`src/rtl/axi_master_arbiter_pkg.sv`:
```
// Shared types and constants for the axi_master round-robin arbiter.
// Holds the FSM encoding, the accept-handshake timeout and a small wrap helper.
package axi_master_arbiter_pkg;

    typedef enum logic [1:0] {
        S_IDLE   = 2'd0,
        S_ISSUE  = 2'd1,
        S_ACCEPT = 2'd2,
        S_BUSY   = 2'd3
    } state_t;

    // Cycles the master may keep o_ready high after a start strobe before we give up.
    localparam int ACCEPT_TIMEOUT = 4;
    localparam int ACCEPT_CNT_W   = $clog2(ACCEPT_TIMEOUT);

    function automatic int wrap_inc(input int value, input int modulus);
        return (value + 1 >= modulus) ? 0 : value + 1;
    endfunction

endpackage

```
`src/rtl/rr_arbiter.sv`:
```
// Combinational rotating-priority arbiter: picks the first requester at or after ptr.
// Produces a one-hot grant and its index; both are zero when nothing requests.
module rr_arbiter #(
    parameter  int NUM_PORTS = 4,
    localparam int IDX_W     = $clog2(NUM_PORTS)
) (
    input  logic [NUM_PORTS-1:0] req,
    input  logic [IDX_W-1:0]     ptr,
    output logic [NUM_PORTS-1:0] grant,
    output logic [IDX_W-1:0]     index
);

    logic found;
    int   pos;

    always_comb begin
        grant = '0;
        index = '0;
        found = 1'b0;
        pos   = 0;
        for (int i = 0; i < NUM_PORTS; i++) begin
            pos = int'(ptr) + i;
            if (pos >= NUM_PORTS) pos = pos - NUM_PORTS;
            if (!found && req[pos]) begin
                found      = 1'b1;
                grant[pos] = 1'b1;
                index      = IDX_W'(pos);
            end
        end
    end

endmodule

```
`src/rtl/axi_master_arbiter.sv`:
```
// Round-robin front end that shares one axi_master user interface between NUM_PORTS
// requesters, one transaction at a time, steering write/read streams to the granted port.
module axi_master_arbiter
    import axi_master_arbiter_pkg::*;
#(
    parameter int NUM_PORTS  = 4,
    parameter int DATA_WIDTH = 32,
    parameter int ADDR_WIDTH = 32,
    parameter int STRB_WIDTH = DATA_WIDTH / 8,
    parameter int ID_WIDTH   = 4
) (
    input  logic                             i_axi_clk,
    input  logic                             i_axi_rst,
    input  logic [NUM_PORTS-1:0]             i_req_valid,
    input  logic [NUM_PORTS-1:0]             i_req_write,
    input  logic [NUM_PORTS*ADDR_WIDTH-1:0]  i_req_addr,
    input  logic [NUM_PORTS*8-1:0]           i_req_len,
    output logic [NUM_PORTS-1:0]             o_req_grant,
    output logic [NUM_PORTS-1:0]             o_req_done,
    output logic                             o_id_err,
    input  logic [NUM_PORTS*DATA_WIDTH-1:0]  i_usr_w_tdata,
    input  logic [NUM_PORTS*STRB_WIDTH-1:0]  i_usr_w_tstrb,
    input  logic [NUM_PORTS-1:0]             i_usr_w_tlast,
    input  logic [NUM_PORTS-1:0]             i_usr_w_tvalid,
    output logic [NUM_PORTS-1:0]             o_usr_w_tready,
    output logic [DATA_WIDTH-1:0]            o_usr_r_tdata,
    output logic                             o_usr_r_tlast,
    output logic [NUM_PORTS-1:0]             o_usr_r_tvalid,
    input  logic [NUM_PORTS-1:0]             i_usr_r_tready,
    input  logic                             m_ready,
    input  logic [ID_WIDTH-1:0]              m_resp_id,
    output logic                             m_start_read_stb,
    output logic                             m_start_write_stb,
    output logic [ID_WIDTH-1:0]              m_id,
    output logic [ADDR_WIDTH-1:0]            m_addr,
    output logic [7:0]                       m_data_len,
    output logic [DATA_WIDTH-1:0]            m_w_tdata,
    output logic [STRB_WIDTH-1:0]            m_w_tstrb,
    output logic                             m_w_tlast,
    output logic                             m_w_tvalid,
    input  logic                             m_w_tready,
    input  logic [DATA_WIDTH-1:0]            m_r_tdata,
    input  logic                             m_r_tlast,
    input  logic                             m_r_tvalid,
    output logic                             m_r_tready
);

    localparam int IDX_W = $clog2(NUM_PORTS);

    if (NUM_PORTS < 2 || NUM_PORTS > 8) begin : g_bad_ports
        $error("axi_master_arbiter: NUM_PORTS must be within 2..8");
    end
    if (ID_WIDTH < IDX_W) begin : g_bad_id
        $error("axi_master_arbiter: ID_WIDTH too narrow for NUM_PORTS");
    end

    state_t                  state, state_n;
    logic [IDX_W-1:0]        sel, rr_ptr, arb_idx;
    logic [NUM_PORTS-1:0]    arb_grant;
    logic                    is_write;
    logic [ACCEPT_CNT_W-1:0] accept_cnt, accept_cnt_n;
    logic                    load, finish, err_set, active;

    rr_arbiter #(.NUM_PORTS(NUM_PORTS)) u_rr (
        .req   (i_req_valid),
        .ptr   (rr_ptr),
        .grant (arb_grant),
        .index (arb_idx)
    );

    always_ff @(posedge i_axi_clk or posedge i_axi_rst) begin
        if (i_axi_rst) begin
            state      <= S_IDLE;
            accept_cnt <= '0;
        end else begin
            state      <= state_n;
            accept_cnt <= accept_cnt_n;
        end
    end

    always_comb begin
        state_n      = state;
        accept_cnt_n = accept_cnt;
        load         = 1'b0;
        finish       = 1'b0;
        err_set      = 1'b0;
        unique case (state)
            S_IDLE: begin
                if (m_ready && (|i_req_valid)) begin
                    load    = 1'b1;
                    state_n = S_ISSUE;
                end
            end
            S_ISSUE: begin
                accept_cnt_n = '0;
                state_n      = S_ACCEPT;
            end
            S_ACCEPT: begin
                if (!m_ready) begin
                    state_n = S_BUSY;
                end else if (accept_cnt == ACCEPT_CNT_W'(ACCEPT_TIMEOUT - 1)) begin
                    // Master never took the strobe: flag it and release the port.
                    err_set = 1'b1;
                    finish  = 1'b1;
                    state_n = S_IDLE;
                end else begin
                    accept_cnt_n = accept_cnt + 1'b1;
                end
            end
            S_BUSY: begin
                if (m_ready) begin
                    finish  = 1'b1;
                    err_set = (m_resp_id != ID_WIDTH'(sel));
                    state_n = S_IDLE;
                end
            end
            default: state_n = S_IDLE;
        endcase
    end

    // Strobes and grant are set on the IDLE->ISSUE edge so they are high exactly in S_ISSUE.
    always_ff @(posedge i_axi_clk or posedge i_axi_rst) begin
        if (i_axi_rst) begin
            sel               <= '0;
            rr_ptr            <= '0;
            is_write          <= 1'b0;
            o_req_grant       <= '0;
            o_req_done        <= '0;
            o_id_err          <= 1'b0;
            m_start_read_stb  <= 1'b0;
            m_start_write_stb <= 1'b0;
            m_id              <= '0;
            m_addr            <= '0;
            m_data_len        <= '0;
        end else begin
            o_req_grant       <= load ? arb_grant : '0;
            m_start_read_stb  <= load & ~i_req_write[arb_idx];
            m_start_write_stb <= load &  i_req_write[arb_idx];
            o_req_done        <= finish ? (NUM_PORTS'(1) << sel) : '0;
            if (load) begin
                sel        <= arb_idx;
                is_write   <= i_req_write[arb_idx];
                m_id       <= ID_WIDTH'(arb_idx);
                m_addr     <= i_req_addr[int'(arb_idx)*ADDR_WIDTH +: ADDR_WIDTH];
                m_data_len <= i_req_len[int'(arb_idx)*8 +: 8];
            end
            // Advancing on timeout too keeps a dead master from pinning priority on one port.
            if (finish) rr_ptr <= IDX_W'(wrap_inc(int'(sel), NUM_PORTS));
            if (err_set) o_id_err <= 1'b1;
        end
    end

    assign active        = (state != S_IDLE);
    assign o_usr_r_tdata = m_r_tdata;
    assign o_usr_r_tlast = m_r_tlast;

    always_comb begin
        m_w_tdata      = '0;
        m_w_tstrb      = '0;
        m_w_tlast      = 1'b0;
        m_w_tvalid     = 1'b0;
        o_usr_w_tready = '0;
        o_usr_r_tvalid = '0;
        m_r_tready     = 1'b0;
        if (active && is_write) begin
            m_w_tdata           = i_usr_w_tdata[int'(sel)*DATA_WIDTH +: DATA_WIDTH];
            m_w_tstrb           = i_usr_w_tstrb[int'(sel)*STRB_WIDTH +: STRB_WIDTH];
            m_w_tlast           = i_usr_w_tlast[sel];
            m_w_tvalid          = i_usr_w_tvalid[sel];
            o_usr_w_tready[sel] = m_w_tready;
        end
        if (active && !is_write) begin
            o_usr_r_tvalid[sel] = m_r_tvalid;
            m_r_tready          = i_usr_r_tready[sel];
        end
    end

endmodule
```
`config.mk`:
```
export PLATFORM = ihp-sg13g2
export DESIGN_NAME = axi_master_arbiter
export DESIGN_NICKNAME = d
export VERILOG_FILES = /design/src/rtl/axi_master_arbiter_pkg.sv /design/src/rtl/rr_arbiter.sv /design/src/rtl/axi_master_arbiter.sv
export SDC_FILE = /design/constraint.sdc
export NUM_CORES = 1
export LEC_CHECK = 0
export BUFFER_PORTS_ARGS = -buffer_cell sg13g2_buf_2
export CAP_MARGIN = 10
export CELL_PAD_IN_SITES_DETAIL_PLACEMENT = 0
export CELL_PAD_IN_SITES_GLOBAL_PLACEMENT = 2
export CORE_MARGIN = 20
export CORE_UTILIZATION = 23
export DETAILED_ROUTE_END_ITERATION = 7
export PLACE_DENSITY_LB_ADDON = 0.1
export REMOVE_ABC_BUFFERS = 1
export SETUP_SLACK_MARGIN = 0.2
export SLEW_MARGIN = 30
export SYNTH_ARGS = -nofsm -noshare
export SYNTH_HDL_FRONTEND = slang
export SYNTH_HIERARCHICAL = 1
export SYNTH_SLANG_ARGS = --single-unit
export TNS_END_PERCENT = 1
```
`constraint.sdc`:
```
create_clock -name i_axi_clk -period 2.3 [get_ports i_axi_clk]
set_clock_uncertainty 0.15 [all_clocks]
set_input_delay 0.345 -clock i_axi_clk [delete_from_list [all_inputs] [get_ports i_axi_clk]]
set_output_delay 0.345 -clock i_axi_clk [all_outputs]
set_load 0.005 [all_outputs]
```
==> results of run 1 <==
==> worst max-delay path: stages (launching register included) <==
cell and delay, ns:
dfrbpq_1 0.21, or2_1 0.15, nand2_1 0.25, buf_4 0.17
buf_1 0.15, nor2b_1 0.09, buf_2 0.11
==> final timing paths <==
check | endpoint | depth (start not counted) | slack [ns] | start
setup / recovery | m_w_tdata[1] | 6 | 0.38 | state[0]
hold / removal | state[0] | 2 | 0.07 | m_ready
setup reg to reg | m_data_len[1] | 7 | 0.46 | rr_ptr[0]
hold reg to reg | o_id_err | 2 | 0.13 | o_id_err
max in group asynchronous | m_addr[16] | 4 | 1.26 | i_axi_rst
min in group asynchronous | m_addr[6] | 2 | 0.23 | i_axi_rst
==> metal layers <==
metal / vias up / track usage / wire (µm)
Metal1: 2420 / - / -
Metal2: 2245 / 0.199 / 18500
Metal3: 57 / 0.158 / 18700
Metal4: 6 / 0.000636 / 818
Metal5: - / 0.00113 / 140
==> stage by stage <==
| step | utilization | worst slack [ns] |
|---|---|---|
| floorplan | - | -3.03 |
| global placement | 0.336 | 0.200 |
| detailed placement | 0.336 | 0.186 |
| CTS | 0.357 | 0.244 |
| global route | 0.357 | 0.217 |
| finish | 0.357 | 0.379 |
==> flip-flops by register name, summed over array words and instances (netlist names) <==
name / cells
accept_cnt: 2
is_write: 1
m_addr: 32
m_data_len: 8
m_id: 2
m_start_read_stb: 1
m_start_write_stb: 1
o_id_err: 1
o_req_done: 4
o_req_grant: 4
rr_ptr: 2
state: 2
==> timing repair <==
item,in CTS,in global routing
endpoints found under the hold margin,0,0
endpoints found under the setup margin,0,1
gates resized for setup,0,1
hold buffers,0,0
==> cell usage in the layout, fill, tap and decap left out, types with 2 or more instances in the layout <==
cell type / instances
buf_2: 442
mux4_1: 80
dfrbpq_1: 59
mux2_1: 45
buf_1: 44
nor2b_1: 43
inv_1: 20
nor2_1: 18
buf_16: 16
o21ai_1: 7
nand2b_1: 6
nand2_1: 6
a21oi_1: 6
nor3_1: 5
a221oi_1: 5
buf_8: 4
buf_4: 3
nor4_1: 2
or2_1: 2
xor2_1: 2
a21o_1: 2
nand3_1: 2
tielo: 2
==> power breakdown <==
group,switching [mW],internal (mW)
Sequential,0.193,2.04
Clock,0.398,1.04
Combinational,1.30,2.25
Total,1.89,5.33
==> area by class of cell <==
type | count | area [µm²]
clock buffers | 17 | 749
multi-input cells | 234 | 4870
tie cells | 2 | 14.5
clock inverters | 4 | 21.8
inverters | 16 | 87.1
flip-flops and latches | 60 | 2940
fillers | 2371 | 23600
repair buffers | 492 | 4440
==> cell families (layout without fill, tap and decap cells) <==
kind of cell / Yosys count / in the layout / share of synthesized area
muxes: 125 / 125 / 0.442
DFF: 60 / 60 / 0.336
other: 1 / 2 / 0.000830
xor gates and xnor gates: 2 / 2 / 0.00332
and+or+nand+nor: 87 / 87 / 0.0870
buffers and inverters: 85 / 529 / 0.106
AOI/OAI and AO/OA: 20 / 20 / 0.0247
==> synth_stat cells (all sizes together) <==
library cell,count,share of area
mux4,80,0.35
buf,69,0.096
dfrbpq,60,0.34
mux2,45,0.093
nor2b,43,0.045
nor2,18,0.015
inv,16,0.010
o21ai,7,0.0073
a21oi,6,0.0062
nand2,6,0.0050
nand2b,6,0.0062
a221oi,5,0.0083
nor3,5,0.0052
a21o,2,0.0029
nand3,2,0.0021
nor4,2,0.0025
or2,2,0.0021
xor2,2,0.0033
and3,1,0.0015
nand3b,1,0.0015
or3,1,0.0015
tielo,1,0.00083
==> metrics.log, run 1 <==
INFO  metric postSynthAreaPerCell = 23.0 µm²
INFO  metric clock_tree_from_tritoncts = built
INFO  metric flow.area_growth_from_synthesis = 50.2%
INFO  metric cap_viol_max_count = 0
INFO  metric die_y = 235 µm
INFO  metric postPlaceCellArea = 0.0124 mm²
INFO  metric grt_max_degree = 17
INFO  metric worst_hold_path_type = in -> reg
INFO  metric synth.yosys.seq_area_share = 0.336
INFO  metric detail_route.vias_per_cell = 5.73
INFO  metric grt_pass1_wl = 51.1 mm
INFO  metric syn-instance-count = 380
INFO  metric clk_pin_slew_worst_paths = 0.03 ns
INFO  metric numPortBuffers = 432
INFO  metric finalWeightedCongestion = 0.643
INFO  metric postSynthRegisterBits = 60
INFO  metric failed_checks = fanout limit
INFO  metric h-tree-depth = 4
INFO  metric cts_buffers = 17
INFO  metric layout.nets = 1189
INFO  metric cts_root_buf = buf_8
INFO  metric largest_voltage_drop_on_the_vdd_net = 5.25 mV
INFO  metric post_detailed_route_count_of_antenna_violating_nets = 0
INFO  metric p_leak = 1580 nW
INFO  metric io-pin-count = 501
INFO  metric ys.warnings.count = 4
INFO  metric totalPowerFinal = 7.22 mW
INFO  metric cts.sinks = 60
INFO  metric timing.critical_path.required = 1.80 ns
INFO  metric report.final.slew_viol_count = 0
INFO  metric max_freq = 520 MHz
INFO  metric core = 0.0367 mm²
INFO  metric report.final.hold_viol_count = 0
INFO  metric transition_time_at_the_pin_with_the_least_slew_margin = 0.495 ns
INFO  metric syn_area = 0.00874 mm²
INFO  metric min_period_over_period = 0.835
INFO  metric finalSetupViolations = 0
INFO  metric fin_cells = 825
INFO  metric cts-root-to-sink-buffers = 2
INFO  metric hold_slack = 0.0696 ns
INFO  metric route.final.wire_length = 38.1 mm
INFO  metric crit_type = reg -> out
INFO  metric final.min_clock_period = 1.92 ns
INFO  metric drt_drc_violations_left = 0
INFO  metric power.density = 550 mW/mm²
INFO  metric track_usage = 0.0887
INFO  metric setup.worst_path.start_class = register
INFO  metric vias_in_the_first_global_route = 5442
INFO  metric die-area = 0.0552 mm²
INFO  metric final_layout_size_suffix_gt1_frac = 0.565
INFO  metric clock_latency = 0.29 ns
INFO  metric initial_core_util = 0.238
INFO  metric max_slew_margin = 0.803
INFO  metric fin_area = 0.0131 mm²
INFO  metric synthDistinctLibCells = 26
INFO  metric grt_setup_unrepaired = no
INFO  metric die_width = 235 µm
INFO  metric tapCellCount = 0
INFO  metric crit_path_end_kind = output pin
INFO  metric grt.overflow.total = 0
INFO  metric placementRows = 50
INFO  metric insertedDiodeCount = 0
INFO  metric critical_path.max_fanout = 8
INFO  metric placed_cells_incl_taps = 804
INFO  metric drv_fanout = 1
INFO  metric via_total_after_detailed_routing = 4728
INFO  metric dr.pass1.iters = 4
INFO  metric antenna_violations_before_repair = 0
INFO  metric drt-initial-drc-count = 225
INFO  metric data_arrival_time_of_the_worst_path = 1.43 ns
INFO  metric status = finished, violations left
INFO  metric timing.setup.tns = 0 ns
INFO  metric hpwl = 34.3 mm
INFO  metric post_drt_wl_per_cell = 46.2 µm
INFO  metric cts.repair_timing.setup_buffer_count = 0
Power figures use the tool's default switching activity.
==> run 2, diff against run 1 <==
Settings changed: CORE_UTILIZATION 23 to 21.
Clock period 2.3 ns to 1.71 ns, I/O delays scaled along.
==> metrics.log, run 2 (synthesis gave the netlist of run 1 again) <==
INFO  metric flow.area_growth_from_synthesis = 57.6% (was 50.2%)
INFO  metric detailedPlace.worstSlack = -0.0655 ns (was 0.186 ns)
INFO  metric critical_path.max_fanout = 8 (unchanged)
INFO  metric timing.critical_path.required = 1.30 ns (was 1.80 ns)
INFO  metric numPortBuffers = 432 (unchanged)
INFO  metric p_leak = 1800 nW (was 1580 nW)
INFO  metric route.final.wire_length = 38.5 mm (was 38.1 mm)
INFO  metric report.final.slew_viol_count = 0 (unchanged)
INFO  metric grt_pass1_wl = 51.1 mm (about the same)
INFO  metric reg_with_most_ffs = m_addr (unchanged)
INFO  metric gr-max-usage-layer = Metal2 (unchanged)
INFO  metric io-pin-count = 501 (unchanged)
INFO  metric grt_setup_unrepaired = yes (was no)
INFO  metric utilization = 0.338 (was 0.357)
INFO  metric clock_latency = 0.30 ns (was 0.29 ns)
INFO  metric insertedDiodeCount = 0 (unchanged)
INFO  metric grt_max_degree = 17 (unchanged)
INFO  metric layout.nets = 1214 (was 1189)
INFO  metric track_usage = 0.0823 (was 0.0887)
INFO  metric drt-initial-drc-count = 239 (was 225)
INFO  metric finalWeightedCongestion = 0.645 (was 0.643)
INFO  metric max_slew_margin = 0.863 (was 0.803)
INFO  metric layout_commonest_cell = buf_2 (unchanged)
INFO  metric post_drt_wl_per_cell = 45.3 µm (was 46.2 µm)
INFO  metric vias_in_the_first_global_route = 5663 (was 5442)
INFO  metric transition_time_at_the_pin_with_the_least_slew_margin = 0.343 ns (was 0.495 ns)
INFO  metric largest_register_ff_count = 32 (unchanged)
INFO  metric crit_path_end_kind = output pin (unchanged)
INFO  metric final_layout_size_suffix_gt1_frac = 0.593 (was 0.565)
INFO  metric core = 0.0408 mm² (was 0.0367 mm²)
INFO  metric globalRoutemetal3Util = 0.155 (was 0.158)
INFO  metric power.density = 745 mW/mm² (was 550 mW/mm²)
INFO  metric via_total_after_detailed_routing = 4834 (was 4728)
INFO  metric die_width = 244 µm (was 235 µm)
INFO  metric largest_voltage_drop_on_the_vdd_net = 8.34 mV (was 5.25 mV)
INFO  metric data_arrival_time_of_the_worst_path = 1.15 ns (was 1.43 ns)
INFO  metric clk_pin_slew_worst_paths = 0.03 ns (about the same)
INFO  metric status = finished, violations left (unchanged)
INFO  metric initial_core_util = 0.214 (was 0.238)
INFO  metric cap_viol_max_count = 0 (unchanged)
INFO  metric tapCellCount = 0 (unchanged)
INFO  metric finalSetupViolations = 0 (unchanged)
INFO  metric postPlaceCellArea = 0.0127 mm² (was 0.0124 mm²)
INFO  metric mostFrequentLayoutCells = buf_2 (449), mux4_1 (80), dfrbpq_1 (55), mux2_1 (45), nor2b_1 (43) (was buf_2 (442), mux4_1 (80), dfrbpq_1 (59), mux2_1 (45), buf_1 (44))
INFO  metric report.final.hold_viol_count = 0 (unchanged)
INFO  metric cts.sinks = 60 (unchanged)
INFO  metric h-tree-depth = 4 (unchanged)
INFO  metric max_freq = 643 MHz
INFO  metric final.min_clock_period = 1.55 ns
INFO  metric antenna_violations_before_repair = 0 (unchanged)
INFO  metric failed_checks = fanout limit (unchanged)
INFO  metric placementRows = 53 (was 50)
INFO  metric crit_type = reg -> out (unchanged)
INFO  metric grt.metal2_usage = 0.175 (was 0.199)
INFO  metric drv_fanout = 1 (unchanged)
INFO  metric cts-root-to-sink-buffers = 2 (unchanged)
INFO  metric cts_root_buf = buf_8 (unchanged)
INFO  metric fin_ws = 0.155 ns (was 0.379 ns)
INFO  metric detail_route.vias_per_cell = 5.69 (was 5.73)
INFO  metric post_detailed_route_count_of_antenna_violating_nets = 0 (unchanged)
INFO  metric min_period_over_period = 0.909
INFO  metric drt_drc_violations_left = 0 (unchanged)
INFO  metric hold_slack = 0.0692 ns (was 0.0696 ns)
INFO  metric cts_buffers = 17 (unchanged)
INFO  metric die-area = 0.0595 mm² (was 0.0552 mm²)
INFO  metric grt.overflow.total = 0 (unchanged)
INFO  metric die_y = 244 µm (was 235 µm)
INFO  metric clock_tree_from_tritoncts = built (unchanged)
INFO  metric fin_area = 0.0138 mm² (was 0.0131 mm²)
INFO  metric groute.layer.metal4.usage = 0.000592 (was 0.000636)
INFO  metric setup.worst_path.start_class = register (unchanged)
INFO  metric hpwl = 34.4 mm (was 34.3 mm)
INFO  metric reg_top3 = m_addr (32), m_data_len (8) (unchanged)
INFO  metric timing.setup.tns = 0 ns (unchanged)
INFO  metric worst_hold_path_type = in -> reg (unchanged)
INFO  metric dr.pass1.iters = 4 (unchanged)
-- run 2: per-layer routing --
| layer | part of all wire | vias up | routed length [µm] |
|---|---|---|---|
| Metal1 | - | 2474 | - |
| Metal2 | 0.47 | 2297 | 18200 |
| Metal3 | 0.52 | 53 | 19900 |
| Metal4 | 0.0080 | 10 | 307 |
| Metal5 | 0.0041 | - | 157 |
-- run 2: repair_timing --
item,CTS,global route
setup buffers,11,5
resized for setup,16,11
setup endpoints to repair,85,91
endpoints found under the hold margin,1,0
hold buffers,1,0
pin swaps,4,2
-- run 2: worst paths after layout --
kind,start,to,slack (ns),depth (start not counted)
max,m_id[0],m_w_tdata[22],0.16,5
min,i_req_valid[3],o_req_grant[3],0.07,5
max reg2reg,rr_ptr[0],m_addr[2],0.19,7
min reg2reg,o_id_err,o_id_err,0.13,2
max in group asynchronous,i_axi_rst,m_addr[4],0.85,4
min in group asynchronous,i_axi_rst,m_addr[13],0.18,2
-- run 2: power by group --
part	internal, mW	switching [mW]
registers	2.75	0.253
logic	3.44	1.88
clock network	1.40	0.537
total	7.60	2.67
-- run 2: cell type report --
cell class	count	area, µm²
Clock inverter	4	21.8
Inverter	16	87.1
Fill cell	2661	27000
Sequential cell	60	2950
Tie cell	2	14.5
Multi-Input combinational cell	234	4870
Timing Repair Buffer	517	5080
Clock buffer	17	749
-- run 2: worst max-delay path, stage by stage, from the launching register on --
cell and delay (ns):
dfrbpq_2 0.23, buf_8 0.10, buf_8 0.09, mux4_1 0.21
nor2b_1 0.12, buf_2 0.10
-- run 2: stage by stage --
stage | power (mW) | cells
after global routing | 10.8 | 850
final | 10.3 | 850
after global placement | 8.16 | 812
after detailed placement | 8.15 | 812
after CTS | 10.3 | 845
after floorplan | 6.73 | 312
==> run 3, diff against run 2 <==
Settings changed: CTS_BUF_LIST set to sg13g2_buf_2 sg13g2_buf_4 sg13g2_buf_8.
==> metrics.log, run 3 (synthesis gave the netlist of run 1 again) <==
INFO  metric flow.area_growth_from_synthesis = 52.8% (was 57.6%)
INFO  metric mostFrequentLayoutCells = buf_2 (449), mux4_1 (80), dfrbpq_1 (56), mux2_1 (45), nor2b_1 (43) (was buf_2 (449), mux4_1 (80), dfrbpq_1 (55), mux2_1 (45), nor2b_1 (43))
INFO  metric tapCellCount = 0 (unchanged)
INFO  metric grt_setup_unrepaired = yes (unchanged)
INFO  metric metal4WireLength = 235 µm (was 307 µm)
INFO  metric whs_path_depth = 2 (was 5)
INFO  metric whs_endpoint = state[0] (was o_req_grant[3])
INFO  metric reg_with_most_ffs = m_addr (unchanged)
INFO  metric vias_in_the_first_global_route = 5630 (was 5663)
INFO  metric timing.setup.tns = 0 ns (unchanged)
INFO  metric cts_hold_repair.buffers = 0 (was 1)
INFO  metric largest_voltage_drop_on_the_vdd_net = 6.37 mV (was 8.34 mV)
INFO  metric critical_path.max_fanout = 8 (unchanged)
INFO  metric failed_checks = fanout limit (unchanged)
INFO  metric power.density = 704 mW/mm² (was 745 mW/mm²)
INFO  metric via_total_after_detailed_routing = 4850 (was 4834)
INFO  metric fin_ws = 0.205 ns (was 0.155 ns)
INFO  metric numPortBuffers = 432 (unchanged)
INFO  metric finalSetupViolations = 0 (unchanged)
INFO  metric cts.sinks = 60 (unchanged)
INFO  metric die-area = 0.0595 mm² (unchanged)
INFO  metric initial_core_util = 0.214 (unchanged)
INFO  metric transition_time_at_the_pin_with_the_least_slew_margin = 0.344 ns (was 0.343 ns)
INFO  metric clk_pin_slew_worst_paths = 0.03 ns (about the same)
INFO  metric largest_register_ff_count = 32 (unchanged)
INFO  metric min_period_over_period = 0.880 (was 0.909)
INFO  metric timing.critical_path.required = 1.30 ns (about the same)
INFO  metric utilization = 0.328 (was 0.338)
INFO  metric cts_root_buf = buf_8 (unchanged)
INFO  metric power_frac_comb = 0.559 (was 0.519)
INFO  metric track_usage = 0.0822 (was 0.0823)
INFO  metric finalWeightedCongestion = 0.645 (unchanged)
INFO  metric p_seq_frac = 0.318 (was 0.292)
INFO  metric net_switching_fraction_of_the_power = 0.271 (was 0.260)
INFO  metric net-switching-power = 2.55 mW (was 2.67 mW)
INFO  metric antenna_violations_before_repair = 0 (unchanged)
INFO  metric core = 0.0408 mm² (unchanged)
INFO  metric max_slew_margin = 0.863 (about the same)
INFO  metric regToRegSetupSlack = 0.24 ns (was 0.19 ns)
INFO  metric fillers = 2696 (was 2661)
INFO  metric cts_buffers = 17 (unchanged)
INFO  metric clock_tree_from_tritoncts = built (unchanged)
INFO  metric grt_max_degree = 17 (unchanged)
INFO  metric worst_flop_to_flop_path_endpoint = m_addr[6] (was m_addr[2])
INFO  metric route.layer.metal2.wl = 18.1 mm (was 18.2 mm)
INFO  metric final_layout_size_suffix_gt1_frac = 0.593 (about the same)
INFO  metric grt_pass1_wl = 50.9 mm (was 51.1 mm)
INFO  metric report.final.hold_viol_count = 0 (unchanged)
INFO  metric setup.worst_path.start_class = register (unchanged)
INFO  metric post_drt_wl_per_cell = 45.5 µm (was 45.3 µm)
INFO  metric insertedDiodeCount = 0 (unchanged)
INFO  metric reg2reg_depth = 7 (unchanged)
INFO  metric clock_latency = 0.23 ns (was 0.30 ns)
INFO  metric cts-root-to-sink-buffers = 2 (unchanged)
INFO  metric io-pin-count = 501 (unchanged)
INFO  metric data_arrival_time_of_the_worst_path = 1.10 ns (was 1.15 ns)
INFO  metric report.final.slew_viol_count = 0 (unchanged)
INFO  metric dr.pass1.iters = 4 (unchanged)
INFO  metric reg2reg_from = rr_ptr[0] (unchanged)
INFO  metric crit_path_end_kind = output pin (unchanged)
INFO  metric final.min_clock_period = 1.51 ns (was 1.55 ns)
INFO  metric worst_hold_startpoint = m_ready (was i_req_valid[3])
INFO  metric intPower = 6.85 mW (was 7.60 mW)
INFO  metric critical_path.slowest_cell = dfrbpq_2 (unchanged)
INFO  metric hpwl = 34.4 mm (unchanged)
INFO  metric status = finished, violations left (unchanged)
INFO  metric cpPeakStageDelay = 0.24 ns (was 0.23 ns)
INFO  metric crit_type = reg -> out (unchanged)
INFO  metric h-tree-depth = 4 (unchanged)
INFO  metric worst_hold_path_type = in -> reg (unchanged)
INFO  metric drv_fanout = 1 (unchanged)
INFO  metric route.metal3.wl = 20.0 mm (was 19.9 mm)
INFO  metric detailedPlace.worstSlack = -0.0655 ns (unchanged)
INFO  metric layout_commonest_cell = buf_2 (unchanged)
INFO  metric cp_cell_sequence = buf_8 -> buf_8 -> mux4_1 -> nor2b_1 -> buf_2 (unchanged)
INFO  metric grt.overflow.total = 0 (unchanged)
INFO  metric cap_viol_max_count = 0 (unchanged)
INFO  metric route.final.wire_length = 38.5 mm (about the same)
INFO  metric max_freq = 664 MHz (was 643 MHz)
INFO  metric p_leak = 1810 nW (was 1800 nW)
INFO  metric detail_route.vias_per_cell = 5.73 (was 5.69)
INFO  metric crit_path_frequent_cell = buf_8 (unchanged)
INFO  metric die_width = 244 µm (unchanged)
INFO  metric placementRows = 53 (unchanged)
INFO  metric drt_drc_violations_left = 0 (unchanged)
INFO  metric drt-initial-drc-count = 264 (was 239)
INFO  metric reg_top3 = m_addr (32), m_data_len (8) (unchanged)
INFO  metric post_detailed_route_count_of_antenna_violating_nets = 0 (unchanged)
INFO  metric die_y = 244 µm (unchanged)
INFO  metric power_frac_clock = 0.122 (was 0.189)
INFO  metric layout.nets = 1211 (was 1214)
-- run 3: routing by layer --
metal	share of wire	track usage
Metal2	0.47	0.174
Metal3	0.52	0.156
Metal4	0.0061	0
Metal5	0.0041	0
-- run 3: cell type report --
type	instances	area, µm²	share of cell area
Timing Repair Buffer	514	5000	0.375
Multi-Input combinational cell	234	4880	0.365
Sequential cell	60	2950	0.221
Clock buffer	17	401	0.0300
Inverter	16	87.1	0.00652
Clock inverter	4	21.8	0.00163
Tie cell	2	14.5	0.00109
-- run 3: power groups by stage --
stage | sequential [mW] | clock [mW] | combinational (mW)
2_1_floorplan | 3.20 | 0 | 3.53
3_3_place_gp | 3.02 | 0 | 5.14
3_5_place_dp | 3.01 | 0 | 5.14
4_1_cts | 3.01 | 1.18 | 5.25
5_1_grt | 3.06 | 1.25 | 5.59
6_report | 2.99 | 1.15 | 5.25
-- run 3: worst max-delay path: cells and delay by family (launching register included) --
kind          cells  cell delay (ns)
mux               1             0.23
flops             1             0.24
simple gates      1             0.09
buf+inv           3             0.31
-- run 3: what timing repair did --
action	in CTS	in global routing
setup buffers	10	4
gates resized for setup	12	8
hold endpoints to repair	0	0
cloned	0	0
pin swaps	4	2
endpoints found under the setup margin	85	85
-- run 3: how the worst max path moves through the flow --
| stage | end | startpoint | slack (ns) | cells after the start |
|---|---|---|---|---|
| after floorplan | is_write | i_req_valid[0] | -3.53 | 5 |
| after global placement | m_addr[30] | i_req_valid[0] | -0.05 | 8 |
| after detailed placement | m_addr[5] | i_req_valid[0] | -0.07 | 7 |
| after CTS | m_addr[11] | rr_ptr[0] | 0.17 | 8 |
| after global routing | m_w_tdata[22] | m_id[0] | 0.13 | 5 |
| final | m_w_tdata[22] | m_id[0] | 0.20 | 5 |
-- run 3: stage by stage --
| step | area, µm² | std cells | hold WS, ns | power [mW] |
|---|---|---|---|---|
| finish | 13400 | 847 | 0.0538 | 9.40 |
| global placement | 12700 | 812 | 0.125 | 8.16 |
| CTS | 13300 | 843 | 0.0361 | 9.44 |
| detailed placement | 12700 | 812 | 0.127 | 8.15 |
| floorplan | 7910 | 312 | 0.117 | 6.73 |
| global route | 13400 | 847 | 0.0355 | 9.90 |
